<file path="config.mk">
export PLATFORM = ihp-sg13g2
export DESIGN_NAME = pmod_acl_sampler
export DESIGN_NICKNAME = d
export VERILOG_FILES = /design/src/rtl/pmod_acl_sampler.sv
export SDC_FILE = /design/constraint.sdc
export NUM_CORES = 1
export LEC_CHECK = 0
export ABC_AREA = 1
export BUFFER_PORTS_ARGS = -buffer_cell sg13g2_buf_2
export CORE_UTILIZATION = 31
export CTS_BUF_LIST = sg13g2_buf_4 sg13g2_buf_8
export CTS_CLUSTER_SIZE = 8
export DETAILED_ROUTE_END_ITERATION = 8
export SLEW_MARGIN = 20
export SYNTH_ARGS = -nofsm -noshare
export SYNTH_HDL_FRONTEND = slang
export SYNTH_SLANG_ARGS = --single-unit
</file>
<file path="constraint.sdc">
create_clock -name Clock -period 10.4 [get_ports Clock]
set_input_delay 1.56 -clock Clock [delete_from_list [all_inputs] [get_ports Clock]]
set_output_delay 1.56 -clock Clock [all_outputs]
set_load 0.02 [all_outputs]
</file>
<file path="src/rtl/pmod_acl_sampler.sv">
// ADXL362-class sampler: writes MEAS_CFG at init, then burst-reads AXES samples on fetch or periodic tick.
// Latency: (2+2*AXES) bytes of 2*N+1 cycles each, then DONE and the registered arrived pulse.
// Backpressure: one request can wait in pend; a further request while pend is set is dropped with overrun.
module pmod_acl_sampler #(
    parameter int         AXES     = 3,
    parameter int         DW       = 12,
    parameter int         PERIOD   = 100000,
    parameter logic [7:0] MEAS_CFG = 8'h22,
    parameter int         GAP      = 4,
    parameter int         ACCW     = 2*DW+2
) (
    input  logic                 Clock,
    input  logic                 Reset,
    input  logic                 fetch,
    input  logic                 auto_en,
    input  logic [ACCW-1:0]      thresh,
    output logic                 ready,
    output logic                 arrived,
    output logic                 overrun,
    output logic [ACCW-1:0]      acc,
    output logic [AXES*DW-1:0]   sample,
    output logic                 alarm,
    output logic                 SCLK,
    output logic                 MOSI,
    input  logic                 MISO,
    output logic                 CS
);
    typedef enum logic [3:0] {INIT0, INIT1, INIT2, GAPW, IDLE, RCMD, RADR, RDAT, DONE} state_t;

    localparam int         PW      = $clog2(PERIOD);
    localparam int         GW      = $clog2(GAP) + 1;
    localparam logic [2:0] BC_LAST = 3'(2*AXES-1);

    state_t                state, state_nxt;
    logic                  live, outst, pend, cs_q;
    logic [2:0]            bc;
    logic [GW-1:0]         gap_cnt;
    logic [PW-1:0]         per_cnt;
    logic                  spi_send, spi_ready, spi_arrived;
    logic [7:0]            spi_dati, spi_dato, lo_byte;
    logic                  byte_st, byte_done, tick, req, take;
    logic [15:0]           raw;
    logic signed [DW-1:0]  axis_val;
    logic signed [2*DW-1:0] axis_ext;
    logic [2*DW-1:0]       axis_sq;
    logic [ACCW-1:0]       acc_work;
    logic [AXES*DW-1:0]    shadow;

    SPI_Master #(.N(8)) u_spi (
        .clk     (Clock),
        .rst_n   (Reset),
        .send    (spi_send),
        .dataI   (spi_dati),
        .dataO   (spi_dato),
        .ready   (spi_ready),
        .arrived (spi_arrived),
        .SCLK    (SCLK),
        .MOSI    (MOSI),
        .MISO    (MISO)
    );

    assign tick      = auto_en & (per_cnt == '0);
    assign req       = fetch | tick;
    assign byte_done = outst & spi_arrived;
    // live keeps spi_send low while reset is applied and for the first cycle after it
    assign spi_send  = live & byte_st & ~outst & spi_ready;
    assign ready     = (state == IDLE);
    assign CS        = cs_q;

    assign raw      = {spi_dato, lo_byte};
    assign axis_val = DW'(raw);
    assign axis_ext = (2*DW)'(axis_val);
    assign axis_sq  = axis_ext * axis_ext;

    always_comb begin
        state_nxt = state;
        byte_st   = 1'b0;
        spi_dati  = 8'h00;
        take      = 1'b0;
        case (state)
            INIT0: begin
                byte_st  = 1'b1;
                spi_dati = 8'h0A;
                if (byte_done) state_nxt = INIT1;
            end
            INIT1: begin
                byte_st  = 1'b1;
                spi_dati = 8'h2D;
                if (byte_done) state_nxt = INIT2;
            end
            INIT2: begin
                byte_st  = 1'b1;
                spi_dati = MEAS_CFG;
                if (byte_done) state_nxt = GAPW;
            end
            GAPW: begin
                if (gap_cnt == GW'(GAP-1)) state_nxt = IDLE;
            end
            IDLE: begin
                if (pend || req) begin
                    take      = 1'b1;
                    state_nxt = RCMD;
                end
            end
            RCMD: begin
                byte_st  = 1'b1;
                spi_dati = 8'h0B;
                if (byte_done) state_nxt = RADR;
            end
            RADR: begin
                byte_st  = 1'b1;
                spi_dati = 8'h0E;
                if (byte_done) state_nxt = RDAT;
            end
            RDAT: begin
                byte_st = 1'b1;
                if (byte_done && bc == BC_LAST) state_nxt = DONE;
            end
            DONE: state_nxt = GAPW;
            default: state_nxt = INIT0;
        endcase
    end

    always_ff @(posedge Clock or negedge Reset) begin
        if (!Reset) state <= INIT0;
        else        state <= state_nxt;
    end

    always_ff @(posedge Clock or negedge Reset) begin
        if (!Reset) begin
            live     <= 1'b0;
            outst    <= 1'b0;
            pend     <= 1'b0;
            cs_q     <= 1'b1;
            bc       <= '0;
            gap_cnt  <= '0;
            per_cnt  <= PW'(PERIOD-1);
            lo_byte  <= '0;
            acc_work <= '0;
            shadow   <= '0;
            acc      <= '0;
            sample   <= '0;
            alarm    <= 1'b0;
            arrived  <= 1'b0;
            overrun  <= 1'b0;
        end else begin
            live    <= 1'b1;
            arrived <= (state == DONE);
            overrun <= req & pend & ~take;

            // a request in the same cycle as a pended start stays queued
            if (take)     pend <= pend & req;
            else if (req) pend <= 1'b1;

            if (!auto_en || per_cnt == '0) per_cnt <= PW'(PERIOD-1);
            else                           per_cnt <= per_cnt - PW'(1);

            if (spi_send)       outst <= 1'b1;
            else if (byte_done) outst <= 1'b0;

            if (spi_send && (state == INIT0 || state == RCMD)) cs_q <= 1'b0;
            if (state_nxt == GAPW && state != GAPW)            cs_q <= 1'b1;

            gap_cnt <= (state == GAPW) ? gap_cnt + GW'(1) : '0;

            if (state != RDAT)  bc <= '0;
            else if (byte_done) bc <= bc + 3'd1;

            if (state_nxt == RCMD && state != RCMD) acc_work <= '0;

            // sample bytes arrive little-endian: low byte first, then high byte completes the axis
            if (state == RDAT && byte_done) begin
                if (!bc[0]) begin
                    lo_byte <= spi_dato;
                end else begin
                    acc_work                  <= acc_work + ACCW'(axis_sq);
                    shadow[bc[2:1]*DW +: DW]  <= axis_val;
                end
            end

            if (state == DONE) begin
                acc    <= acc_work;
                sample <= shadow;
                alarm  <= (acc_work > thresh);
            end
        end
    end
endmodule

// SPI mode-0 byte engine, MSB first, SCLK = clk/2.
// Latency: 2*N cycles from the cycle after send to the arrived cycle; dataO is valid while arrived is high.
// Backpressure: ready is low while a byte is shifting; send is ignored then.
module SPI_Master #(
    parameter int N = 8
) (
    input  logic         clk,
    input  logic         rst_n,
    input  logic         send,
    input  logic [N-1:0] dataI,
    output logic [N-1:0] dataO,
    output logic         ready,
    output logic         arrived,
    output logic         SCLK,
    output logic         MOSI,
    input  logic         MISO
);
    localparam int CW = (N > 1) ? $clog2(N) : 1;

    logic          busy, sclk_q;
    logic [CW-1:0] cnt;
    logic [N-1:0]  tx_sh, rx_sh;

    always_ff @(posedge clk or negedge rst_n) begin
        if (!rst_n) begin
            busy   <= 1'b0;
            sclk_q <= 1'b0;
            cnt    <= '0;
            tx_sh  <= '0;
            rx_sh  <= '0;
        end else if (!busy) begin
            if (send) begin
                busy   <= 1'b1;
                sclk_q <= 1'b0;
                cnt    <= '0;
                tx_sh  <= dataI;
            end
        end else if (!sclk_q) begin
            sclk_q <= 1'b1;
            rx_sh  <= {rx_sh[N-2:0], MISO};
        end else begin
            sclk_q <= 1'b0;
            if (cnt == CW'(N-1)) begin
                busy <= 1'b0;
            end else begin
                cnt   <= cnt + CW'(1);
                tx_sh <= {tx_sh[N-2:0], 1'b0};
            end
        end
    end

    assign ready   = ~busy;
    assign arrived = busy & sclk_q & (cnt == CW'(N-1));
    assign dataO   = rx_sh;
    assign SCLK    = sclk_q;
    assign MOSI    = tx_sh[N-1];
endmodule

</file>
# Word-level counts from Yosys, hierarchy flattened
# Cells that the tools add are included.
word_totals:
  wordCells: 128
  reg_bits: 187
op_classes:
  mux: 42
  add_sub_neg: 6
  n_bitwise: 15
  eq_ne: 18
  n_mul: 2
  order_cmp: 1
  reduce_logical: 21
  shift: 2
op_table:
  columns: ["op", "count"]
  rows:
  - ["2-to-1 mux 26 bit", 3]
  - ["bitwise mux 36 bit", 1]
  - ["one-hot mux 4 bit (9 select lines)", 1]
  - ["variable shift 12 x 34 -> 36 bit (first input constant)", 1]
  - ["indexed part select 12 x 34 -> 36 bit", 1]
  - ["negator 6 -> 34 bit", 1]
  - ["2-to-1 mux 4 bit", 8]
  - ["2-to-1 mux 8 bit", 4]
  - ["one-hot mux 6 bit (5 select lines)", 1]
  - ["adder 26 x 24 -> 26 bit", 1]
  - ["greater-than comparator 26 bit", 1]
  - ["multiplier 12 x 12 -> 24 bit", 1]
  - ["2-to-1 mux 3 bit", 7]
  - ["equality test 4 x 3 -> 1 bit (second input constant)", 5]
  - ["logical NOT 17 bit", 1]
  - ["2-to-1 mux 17 bit", 1]
  - ["subtractor 17 x 1 -> 17 bit (second input constant)", 1]
  - ["2-to-1 mux 1 bit", 16]
  - ["equality test 4 x 2 -> 1 bit (second input constant)", 3]
  - ["nonzero test 2 bit", 5]
  - ["adder 3 x 1 -> 3 bit (second input constant)", 3]
  - ["bitwise AND 1 bit", 9]
  - ["inequality test 4 x 3 -> 1 bit (second input constant)", 2]
  - ["equality test 3 bit (second input constant)", 2]
  - ["other kinds (15)", 28]

# Logic depth before layout (Yosys ltp)
# Gate-level depths: netlist of run 1.
depth:
  word_depth: 11
  depth_mapped: 49

# Cells and area by module
# Synthesis of run 1 repeated with hierarchy kept, for this count alone.
hier_totals:
  cells_unflattened: 2277
  area_unflattened_um2: 28069.6
by_module_without_submodules:
  columns: ["module", "cells_per_inst", "area_per_inst_um2", "n_inst"]
  rows:
  - ["pmod_acl_sampler", 2163, 26231.7, 1]
  - ["SPI_Master", 114, 1838.0, 1]

# Worst setup path after synthesis of run 1
# OpenSTA, ideal clock, no wires.
synth_path:
  kind: "register to register"
  startpoint: "register lo_byte[5]"
  endpoint: "register acc_work[25]"
  t_required_ns: 10.282
  slack_ns: 7.130
  n_path_buf: 2
  t_arrival_ns: 3.152
  stages_incl_launch_ff: 36
  period_less_slack_ns: 3.270
  path_cell_list: "dfrbpq_1 -> buf_16 -> buf_16 -> inv_8 -> o21ai_1 -> nor2b_2 -> xnor2_1 -> inv_2 -> o21ai_1 -> xnor2_1 -> xnor2_1 -> xnor2_1 -> xnor2_1 -> xor2_1 -> nand2_2 -> nand2_2 -> nand2b_2 -> nand2_2 -> nand3_1 -> nand2_2 -> nor2_2 -> nor2_1 -> nand3_1 -> nand2_2 -> nand3_1 -> nand2_2 -> nand3_1 -> nand2_2 -> nand3_1 -> nand2_2 -> nand3_1 -> nand2_2 -> nand3_1 -> nand2_1 -> nor2b_2 -> nor2b_2"
synth_via:
  elab_chain_cells: 4
synth_rtl:
  columns: ["item", "line_no", "source"]
  rows:
  - ["start: declaration", "40", "logic [7:0] spi_dati, spi_dato, lo_byte;"]
  - ["start signal: assignment", "174", "lo_byte <= spi_dato;"]
  - ["multiplier 12 x 12 -> 24 bit", "73", "assign axis_sq = axis_ext * axis_ext;"]
  - ["adder 26 x 24 -> 26 bit", "176", "acc_work <= acc_work + ACCW'(axis_sq);"]
  - ["2-to-1 mux 26 bit", "173", "if (!bc[0]) begin"]
  - ["2-to-1 mux 26 bit", "172", "if (state == RDAT && byte_done) begin"]
  - ["end signal: assignment", "176", null]
  - ["end: declaration", "46", "logic [ACCW-1:0] acc_work;"]
# No other way between the ends.
# A chain may end at the register's enable or synchronous reset.

# Worst setup path in the final report of run 1
layout_path:
  startpoint: "register lo_byte[3]"
  endpoint: "register acc_work[25]"
# Same word-level chain as after synthesis.

==> results of run 1 <==
[worst paths after layout]
| check | startpoint | end | cells after the start |
|---|---|---|---|
| max | lo_byte[3] | acc_work[25] | 35 |
| min | gap_cnt[0] | gap_cnt[0] | 1 |
| max reg2reg | lo_byte[3] | acc_work[25] | 35 |
| min reg2reg | gap_cnt[0] | gap_cnt[0] | 1 |
| max in group asynchronous | Reset | acc_work[7] | 7 |
| min in group asynchronous | Reset | shadow[19] | 1 |
[logic make-up (layout without fill, tap and decap cells)]
logic type                Yosys count  in the layout  synth area share [%]
DFF                               187            187                 34.60
xor gates and xnor gates          168            168                 9.211
buffers and inverters             351            503                 10.51
other                               1              1               0.02741
AOI/OAI and AO/OA                 333            333                 12.01
muxes                              40             40                 2.741
and+or+nand+nor                   971            971                 30.90
[report_power, final]
part,switching (mW),internal (mW)
registers,0.0188,1.02
logic,0.564,0.355
clock network,0.223,0.347
total,0.806,1.72
[area by class of cell]
class                   count  area share (%)
clock buffers              49           4.136
repair buffers            185           5.448
inverters                 264           5.526
multi-input cells        1512           51.98
clock inverters             5         0.09740
tie cells                   1         0.02597
flip-flops and latches    187           32.78
[sequential cells by signal, summed over array words and instances, names as in the netlist, 3 cells and up]
signal and count:
u_spi.dataO 8, bc 3, state 4, u_spi.cnt 3, u_spi.tx_sh 8, acc_work 26
lo_byte 8, shadow 36, acc 26, gap_cnt 3, sample 36, per_cnt 17
[Yosys cell counts (all sizes together)]
cell    number
nand2      492
inv        264
nor2       188
dfrbpq     187
o21ai      169
nand3      153
xnor2      125
a21oi      124
buf         87
xor2        43
mux2        40
nand2b      36
nor2b       32
a22oi       27
nand3b      24
nor3        20
and2        12
a21o         8
a221oi       5
nand4        5
nor4         5
or2          3
and3         1
tiehi        1
[through the flow]
stage	hold WS [ns]	setup slack, ns	utilization, %	cells	total power [mW]
4_1_cts	0.2523	6.305	33.33	2203	2.532
5_1_grt	0.2795	5.820	33.33	2203	2.684
2_1_floorplan	0.2321	7.130	-	2051	1.819
3_3_place_gp	0.2424	6.424	31.92	2149	1.940
3_5_place_dp	0.2438	6.304	31.92	2149	1.956
6_report	0.2497	6.298	33.33	2203	2.531
[routing by layer]
metal	GRT usage (%)	vias up
Metal5	0	-
Metal4	0.03565	0
Metal3	10.76	261
Metal2	14.94	6058
Metal1	-	6976
==> flow_summary.json, run 1 <==
{
  "dr_wl_metal4_mm": 1.293,
  "finClkSkew_ns": 0.01607,
  "max_freq_mhz": 243.8,
  "finalSetupViolCount": 0,
  "nWellTaps": 0,
  "hold_viol_final": 0,
  "endpoint_kind": "flop",
  "maxCapViolations": 0,
  "vias": 13300,
  "hold_path_class": "reg -> reg",
  "worst_path_most_repeated_cell": "nand3_1",
  "tightestPinTransition_ns": 0.4230,
  "slowest_delay_ns": 0.30,
  "power_density_nw_per_um2": 90.58,
  "vias_per_cell": 6.035,
  "slew_headroom_pct": 83.13,
  "multi_input_area_um2": 14530,
  "period_share_pct": 39.44,
  "peakVddDrop_mv": 4.852,
  "wl_per_cell_um": 23.60,
  "yosysWarnings": 1,
  "drive_above_1_share_pct": 14.53,
  "r2r_slack_ns": 6.30,
  "cp_max_fo": 8,
  "routedLengthmetal2_mm": 26.37,
  "crit_buf_inv": 3,
  "ctsHoldBuffers": 0,
  "fillerInstances": 5626,
  "synth.distinct_cells": 36,
  "netlist_instances": 2051,
  "netlist_area_um2": 26480,
  "area_growth_pct": 5.544,
  "hpwl_mm": 41.88,
  "grt_pass1_vias": 13260,
  "clk_latency_ns": 0.32,
  "antenna_found_initial": 0,
  "layout.nets": 2231,
  "status": "finished, violations left",
  "clk_pin_slew_ns": 0.03,
  "cts_resized": 0,
  "worstPathArrival_ns": 4.30,
  "totalNegativeSetupSlack_ns": 0,
  "gp_congestion": 0.5057,
  "post-cts-setup-buffer-count": 0,
  "layout_commonest_cell": "nand2_1",
  "synth-seq-cells": 187,
  "die_area_um2": 107100,
  "chipHeight_um": 327.2,
  "crit_path_start_kind": "flop",
  "wirelength_mm": 52.00,
  "antenna_cells": 0,
  "pin_count": 100,
  "synth_area_leaders": "dfrbpq_1, nand2_1, xnor2_1",
  "yosysTopAreaCellShare_pct": 34.60,
  "drc": 0,
  "firstDrtPassIters": 4,
  "clock_path_buffers": 3,
  "place.port_buffers": 99,
  "clock-root-buffer": "buf_8",
  "synth_largest_area_cell": "dfrbpq_1",
  "seqCellArea_um2": 9161,
  "coreArea_um2": 83840,
  "htreeDepth": 5,
  "critPathKind": "reg -> reg",
  "cts_made_buffers": 49,
  "postLayoutCellArea_um2": 27940,
  "cts_sinks": 187,
  "start_util_pct": 31.58,
  "ys_seq_area_share_pct": 34.60,
  "dpl_cell_area_um2": 26760,
  "grtUsageTotal_pct": 6.347,
  "p_leak_nw": 3599,
  "drv_fanout": 1,
  "highest_layer": "Metal4",
  "rows": 76,
  "ant_nets": 0,
  "syn-num-nets": 2082,
  "critical_path.top_delay_family": "simple AND/OR/NAND/NOR gates",
  "avgSynthCellArea_um2": 12.91,
  "violations": "max-fanout violations",
  "grt_pass1_wl_mm": 83.10,
  "cp.required_ns": 10.60,
  "wl_metal3_mm": 24.34,
  "tritoncts": "done",
  "grt_max_degree": 17,
  "overflow": 0,
  "finalMaxSlewViolations": 0,
  "die_w_um": 327.2,
  "cp_slowest_cell": "dfrbpq_1",
  "rsz0062_at_grt": "false",
  "mostFrequentLayoutCells": "nand2_1, inv_1, dfrbpq_1",
  "drt-initial-drc-count": 715,
  "finalCriticalPeriod_ns": 4.102
}
(Power assumes the default switching activity.)
==> run 2, diff against run 1 <==
--- a/config.mk
+++ b/config.mk
@@ -5,7 +5,7 @@
 export SDC_FILE = /design/constraint.sdc
 export NUM_CORES = 1
 export LEC_CHECK = 0
-export ABC_AREA = 1
+export ABC_AREA = 0
 export BUFFER_PORTS_ARGS = -buffer_cell sg13g2_buf_2
 export CORE_UTILIZATION = 31
 export CTS_BUF_LIST = sg13g2_buf_4 sg13g2_buf_8
==> constraint.sdc (replaced) <==
create_clock -name Clock -period 3.4 [get_ports Clock]
set_input_delay 0.51 -clock Clock [delete_from_list [all_inputs] [get_ports Clock]]
set_output_delay 0.51 -clock Clock [all_outputs]
set_load 0.02 [all_outputs]
==> flow_summary.json, run 2 <==
{
  "chipHeight_um": 342.1,
  "ys_seq_area_share_pct": 31.34,
  "overflow": 0,
  "timing.rr.end": "acc_work[22]",
  "coreArea_um2": 92750,
  "clk_latency_ns": 0.33,
  "vias_per_cell": 6.176,
  "grt_pass1_vias": 16960,
  "seqPwrFrac_pct": 38.7,
  "yosysWarnings": 1,
  "drive_above_1_share_pct": 12.30,
  "finalSetupViolCount": 13,
  "worstPathArrival_ns": 4.58,
  "gp_congestion": 0.4890,
  "cts_made_buffers": 49,
  "crit_path_start_kind": "flop",
  "netlist_instances": 2189,
  "nWellTaps": 0,
  "reg_top3": "sample x36, shadow x36",
  "hold_viol_final": 0,
  "finalCriticalPeriod_ns": 4.377,
  "internal_power_mw": 5.708,
  "slew_headroom_pct": 81.06,
  "endpoint_kind": "flop",
  "vias": 18170,
  "cts_sinks": 187,
  "start_util_pct": 31.51,
  "cp_slowest_cell": "a221oi_1",
  "dp_cells": 2760,
  "grt_pass1_wl_mm": 112.7,
  "p_leak_nw": 3714,
  "clk_pin_slew_ns": 0.03,
  "tritoncts": "done",
  "ctsHoldBuffers": 0,
  "pin_count": 100,
  "die_w_um": 342.1,
  "totalNegativeSetupSlack_ns": -9.043,
  "p_comb_share_pct": 40.8,
  "instances_no_fill": 2942,
  "wirelength_mm": 72.63,
  "multi_input_area_um2": 17560,
  "setup_slack_ns": -0.9771,
  "status": "finished, violations left",
  "fillerInstances": 5960,
  "drc": 0,
  "seqCellArea_um2": 9172,
  "slowest_delay_ns": 0.24,
  "drt-initial-drc-count": 1251,
  "violations": "max-fanout violations, negative setup slack",
  "antenna_cells": 0,
  "peakVddDrop_mv": 10.30,
  "syn-num-nets": 2220,
  "clock-root-buffer": "buf_8",
  "synth_area_leaders": "dfrbpq_1, xnor2_1, o21ai_1",
  "clock_path_buffers": 3,
  "p_sw_share_pct": 31.20,
  "power_density_nw_per_um2": 229.2,
  "synth.distinct_cells": 36,
  "antenna_found_initial": 0,
  "synth_flop_cell": "dfrbpq_1",
  "drv_fanout": 1,
  "layout.nets": 2969,
  "mostFrequentLayoutCells": "buf_1, nand2_1, o21ai_1",
  "power_mw": 8.301,
  "routedLengthmetal2_mm": 39.23,
  "grtUsageTotal_pct": 7.875,
  "tightestPinTransition_ns": 0.4750,
  "rsz0062_at_grt": "true",
  "wl_metal3_mm": 28.32,
  "dr_wl_metal4_mm": 5.065,
  "yosysMostFrequentCell": "nand2_1",
  "hold_path_class": "reg -> reg",
  "r2r_start": "lo_byte[1]",
  "r2r_slack_ns": -0.98,
  "netlist_area_um2": 29230,
  "synth-seq-cells": 187,
  "wl_per_cell_um": 24.69,
  "period_share_pct": 128.7,
  "die_area_um2": 117000,
  "critPathKind": "reg -> reg",
  "grt_max_degree": 17,
  "finalMaxSlewViolations": 0,
  "ff2ff_path_depth": 34,
  "setup.worst_path.start": "lo_byte[1]",
  "htreeDepth": 5,
  "maxCapViolations": 0,
  "layout_commonest_cell": "buf_1",
  "avgSynthCellArea_um2": 13.35,
  "rows": 80,
  "cp.required_ns": 3.60,
  "synth_common_cells": "nand2_1, o21ai_1, dfrbpq_1",
  "finClkSkew_ns": 0.01975,
  "max_freq_mhz": 228.5,
  "endpoint": "acc_work[22]",
  "p_sw_mw": 2.589,
  "area_growth_pct": 23.90,
  "yosysTopAreaCellShare_pct": 31.34,
  "clkPwrFrac_pct": 20.6,
  "cp_max_fo": 8,
  "place.port_buffers": 99,
  "synth_largest_area_cell": "dfrbpq_1",
  "ant_nets": 0,
  "firstDrtPassIters": 4,
  "hpwl_mm": 57.45
}
## run 2: changes by cell type in the layout (fill, tap and decap cells not counted), sizes merged, moves of 39 or more
cell	previous run	this run
buf	234	1000
nand2	492	270
inv	269	81
nand3	153	60
o21ai	169	239
nor3	20	72
and2	12	61
mux2	40	86
a21o	8	50
a221oi	5	47
nor2	188	149
## run 2: metal layers
metal / global-route usage, % / share of wire, % / vias to the layer above
Metal5: 0 / 0.019 / -
Metal4: 0.4937 / 7.0 / 6
Metal3: 10.96 / 39 / 790
Metal2: 21.08 / 54 / 8304
Metal1: - / - / 9070
## run 2: worst max-delay path, delay by kind of cell (launching register included)
| kind | cells | cell delay, ns |
|---|---|---|
| DFF | 1 | 0.21 |
| xor gates and xnor gates | 1 | 0.13 |
| AOI/OAI and AO/OA | 16 | 1.95 |
| buffers and inverters | 10 | 1.06 |
| and+or+nand+nor | 7 | 0.90 |
## run 2: power groups by stage
stage	Clock, mW	Combinational [mW]	Sequential [mW]
final	1.71	3.38	3.21
after global routing	1.81	3.72	3.22
after CTS	1.72	3.24	3.21
after detailed placement	0	3.16	3.23
after global placement	0	3.06	3.23
after floorplan	0	2.09	3.19
## run 2: metrics by stage
step	cell area (um2)	hold WS [ns]	setup slack (ns)	utilization, %
after floorplan	29260	0.2555	-0.4740	-
after detailed placement	33600	0.2747	-0.9459	36.22
after global placement	33600	0.2659	-0.7644	36.22
after global routing	36220	0.2906	-1.314	39.05
final	36220	0.2803	-0.9771	39.05
after CTS	35510	0.2795	-0.7116	38.29
## run 2: worst min-delay path by stage
stage	start	to	slack, ns	cells past startpoint
after global placement	gap_cnt[0]	gap_cnt[0]	0.27	1
final	gap_cnt[0]	gap_cnt[0]	0.28	1
after detailed placement	gap_cnt[0]	gap_cnt[0]	0.27	1
after CTS	u_spi.tx_sh[0]	u_spi.tx_sh[1]	0.28	2
after global routing	gap_cnt[0]	gap_cnt[0]	0.29	1
after floorplan	gap_cnt[0]	gap_cnt[0]	0.26	1
## run 2: kinds of logic (layout without fill, tap and decap cells)
family                    after synthesis  in the layout  synth area share (%)
AOI/OAI and AO/OA                     517            517                 17.97
muxes                                  86             86                 5.339
and+or+nand+nor                       857            857                 25.33
other                                   1              1               0.02483
buffers and inverters                 328           1081                 9.417
xor gates and xnor gates              213            213                 10.58
DFF                                   187            187                 31.34
## run 2: repair_timing
action / 4_1_cts / 5_1_grt
resized for setup: 35 / 67
setup buffers: 79 / 59
endpoints found under the setup margin: 12 / 20
pin swaps: 53 / 87
cloned: 0 / 0
## run 2: cell type report
type | count | area share [%]
clock buffer | 49 | 3.191
clock inverter | 6 | 0.09018
inverter | 75 | 1.172
multi-input combinational | 1673 | 48.49
sequential | 187 | 25.33
tie | 1 | 0.02004
timing repair buffer | 951 | 21.71
==> run 3, diff against run 2 <==
==> constraint.sdc (replaced) <==
create_clock -name Clock -period 3.62 [get_ports Clock]
set_input_delay 0.543 -clock Clock [delete_from_list [all_inputs] [get_ports Clock]]
set_output_delay 0.543 -clock Clock [all_outputs]
set_load 0.02 [all_outputs]
==> flow_summary.json, run 3 (synthesized netlist as in run 2, its figures left out) <==
{
  "drive_above_1_share_pct": 12.20,
  "htreeDepth": 5,
  "wirelength_mm": 72.24,
  "period_share_pct": 119.4,
  "pin_count": 100,
  "layout_commonest_cell": "buf_1",
  "rsz0062_at_grt": "true",
  "cts_sinks": 187,
  "r2r_slack_ns": -0.70,
  "clock_path_buffers": 3,
  "timing.hold.ws_ns": 0.2816,
  "drt-initial-drc-count": 1356,
  "area_growth_pct": 22.81,
  "finalSetupViolCount": 13,
  "maxCapViolations": 0,
  "clock-root-buffer": "buf_8",
  "grt_pass1_vias": 17330,
  "ctsHoldBuffers": 0,
  "die_area_um2": 117000,
  "slew_headroom_pct": 81.55,
  "grt_pass1_wl_mm": 114.1,
  "cp_max_fo": 7,
  "chipHeight_um": 342.1,
  "cp.required_ns": 3.81,
  "die_w_um": 342.1,
  "overflow": 0,
  "timing.rr.end": "acc_work[22]",
  "slowest_delay_ns": 0.23,
  "coreArea_um2": 92750,
  "hold_path_class": "reg -> reg",
  "power_density_nw_per_um2": 215.5,
  "cp_slowest_cell": "a221oi_1",
  "finClkSkew_ns": 0.01376,
  "p_leak_nw": 3744,
  "violations": "max-fanout violations, negative setup slack",
  "nWellTaps": 0,
  "grt_max_degree": 17,
  "finalCriticalPeriod_ns": 4.323,
  "grtUsageTotal_pct": 7.993,
  "antenna_cells": 0,
  "hold_viol_final": 0,
  "gp_congestion": 0.5230,
  "vias_per_cell": 6.185,
  "clk_pin_slew_ns": 0.03,
  "ant_nets": 0,
  "tightestPinTransition_ns": 0.4627,
  "antenna_found_initial": 0,
  "min-delay-start": "shadow[0]",
  "start_util_pct": 31.51,
  "whs_path_depth": 2,
  "worstPathArrival_ns": 4.51,
  "hpwl_mm": 57.38,
  "layout.nets": 2945,
  "drv_fanout": 1,
  "dpl_cell_area_um2": 33370,
  "status": "finished, violations left",
  "setup_slack_ns": -0.7035,
  "worst_path_most_repeated_cell": "xnor2_1",
  "clk_latency_ns": 0.33,
  "tritoncts": "done",
  "ff2ff_path_depth": 32,
  "r2r_start": "lo_byte[1]",
  "max_freq_mhz": 231.3,
  "crit_path_start_kind": "flop",
  "cts_made_buffers": 49,
  "mostFrequentLayoutCells": "buf_1, nand2_1, o21ai_1",
  "firstDrtPassIters": 4,
  "reg_top3": "sample x36, shadow x36",
  "rows": 80,
  "drc": 0,
  "finalMaxSlewViolations": 0,
  "critPathKind": "reg -> reg",
  "peakVddDrop_mv": 4.991,
  "endpoint_kind": "flop",
  "postLayoutCellArea_um2": 35900,
  "wl_per_cell_um": 24.76,
  "vias": 18050,
  "hold_path_end": "shadow[0]",
  "place.port_buffers": 99
}
run 3: how the worst max path moves through the flow:
stage,start,endpoint,slack [ns],depth (start not counted)
6_report,lo_byte[1],acc_work[22],-0.70,32
5_1_grt,lo_byte[1],acc_work[22],-1.02,32
4_1_cts,lo_byte[1],acc_work[23],-0.48,28
3_5_place_dp,lo_byte[1],acc_work[22],-0.63,30
3_3_place_gp,lo_byte[6],acc_work[22],-0.48,30
2_1_floorplan,lo_byte[7],acc_work[23],-0.25,32
run 3: area by class of cell:
type	instances	area (um2)
fillers	5928	56860
multi-input cells	1673	17470
flip-flops and latches	187	9172
repair buffers	927	7642
clock buffers	49	1156
inverters	75	420.9
clock inverters	6	32.66
tie cells	1	7.258
run 3: layer usage:
metal   up-vias  GRT usage, %  wire length, um
Metal3      808         11.16            28310
Metal2     8233         21.19            38540
Metal5        -             0                2
Metal1     9004             -                -
Metal4        4        0.6811             5385
run 3: through the flow:
step	TNS (ns)	setup WS, ns	utilization [%]	instances	power [mW]
final	-5.379	-0.7035	38.70	2918	7.735
after global routing	-9.364	-1.015	38.70	2918	8.184
after CTS	-5.254	-0.4794	38.64	2937	7.650
after detailed placement	-4.011	-0.6271	35.98	2732	5.923
after global placement	-2.841	-0.4762	35.98	2732	5.832
after floorplan	-1.217	-0.2540	-	2189	4.959
run 3: critical path: cells and delay by family, from the launching register on:
kind / cells / cell delay [ns]
AOI/OAI and AO/OA: 10 / 1.32
buffers and inverters: 9 / 0.93
and+or+nand+nor: 7 / 0.90
xor gates and xnor gates: 6 / 0.82
DFF: 1 / 0.22
run 3: where the power goes:
part           switching, mW  internal, mW
Combinational           1.73          1.38
Clock                  0.605         0.996
Sequential            0.0743          2.94
Total                   2.41          5.32
run 3: timing repair:
item	in CTS	in global routing
pin swaps	59	73
gates resized for setup	38	45
setup buffers	150	48
setup endpoints to repair	11	17
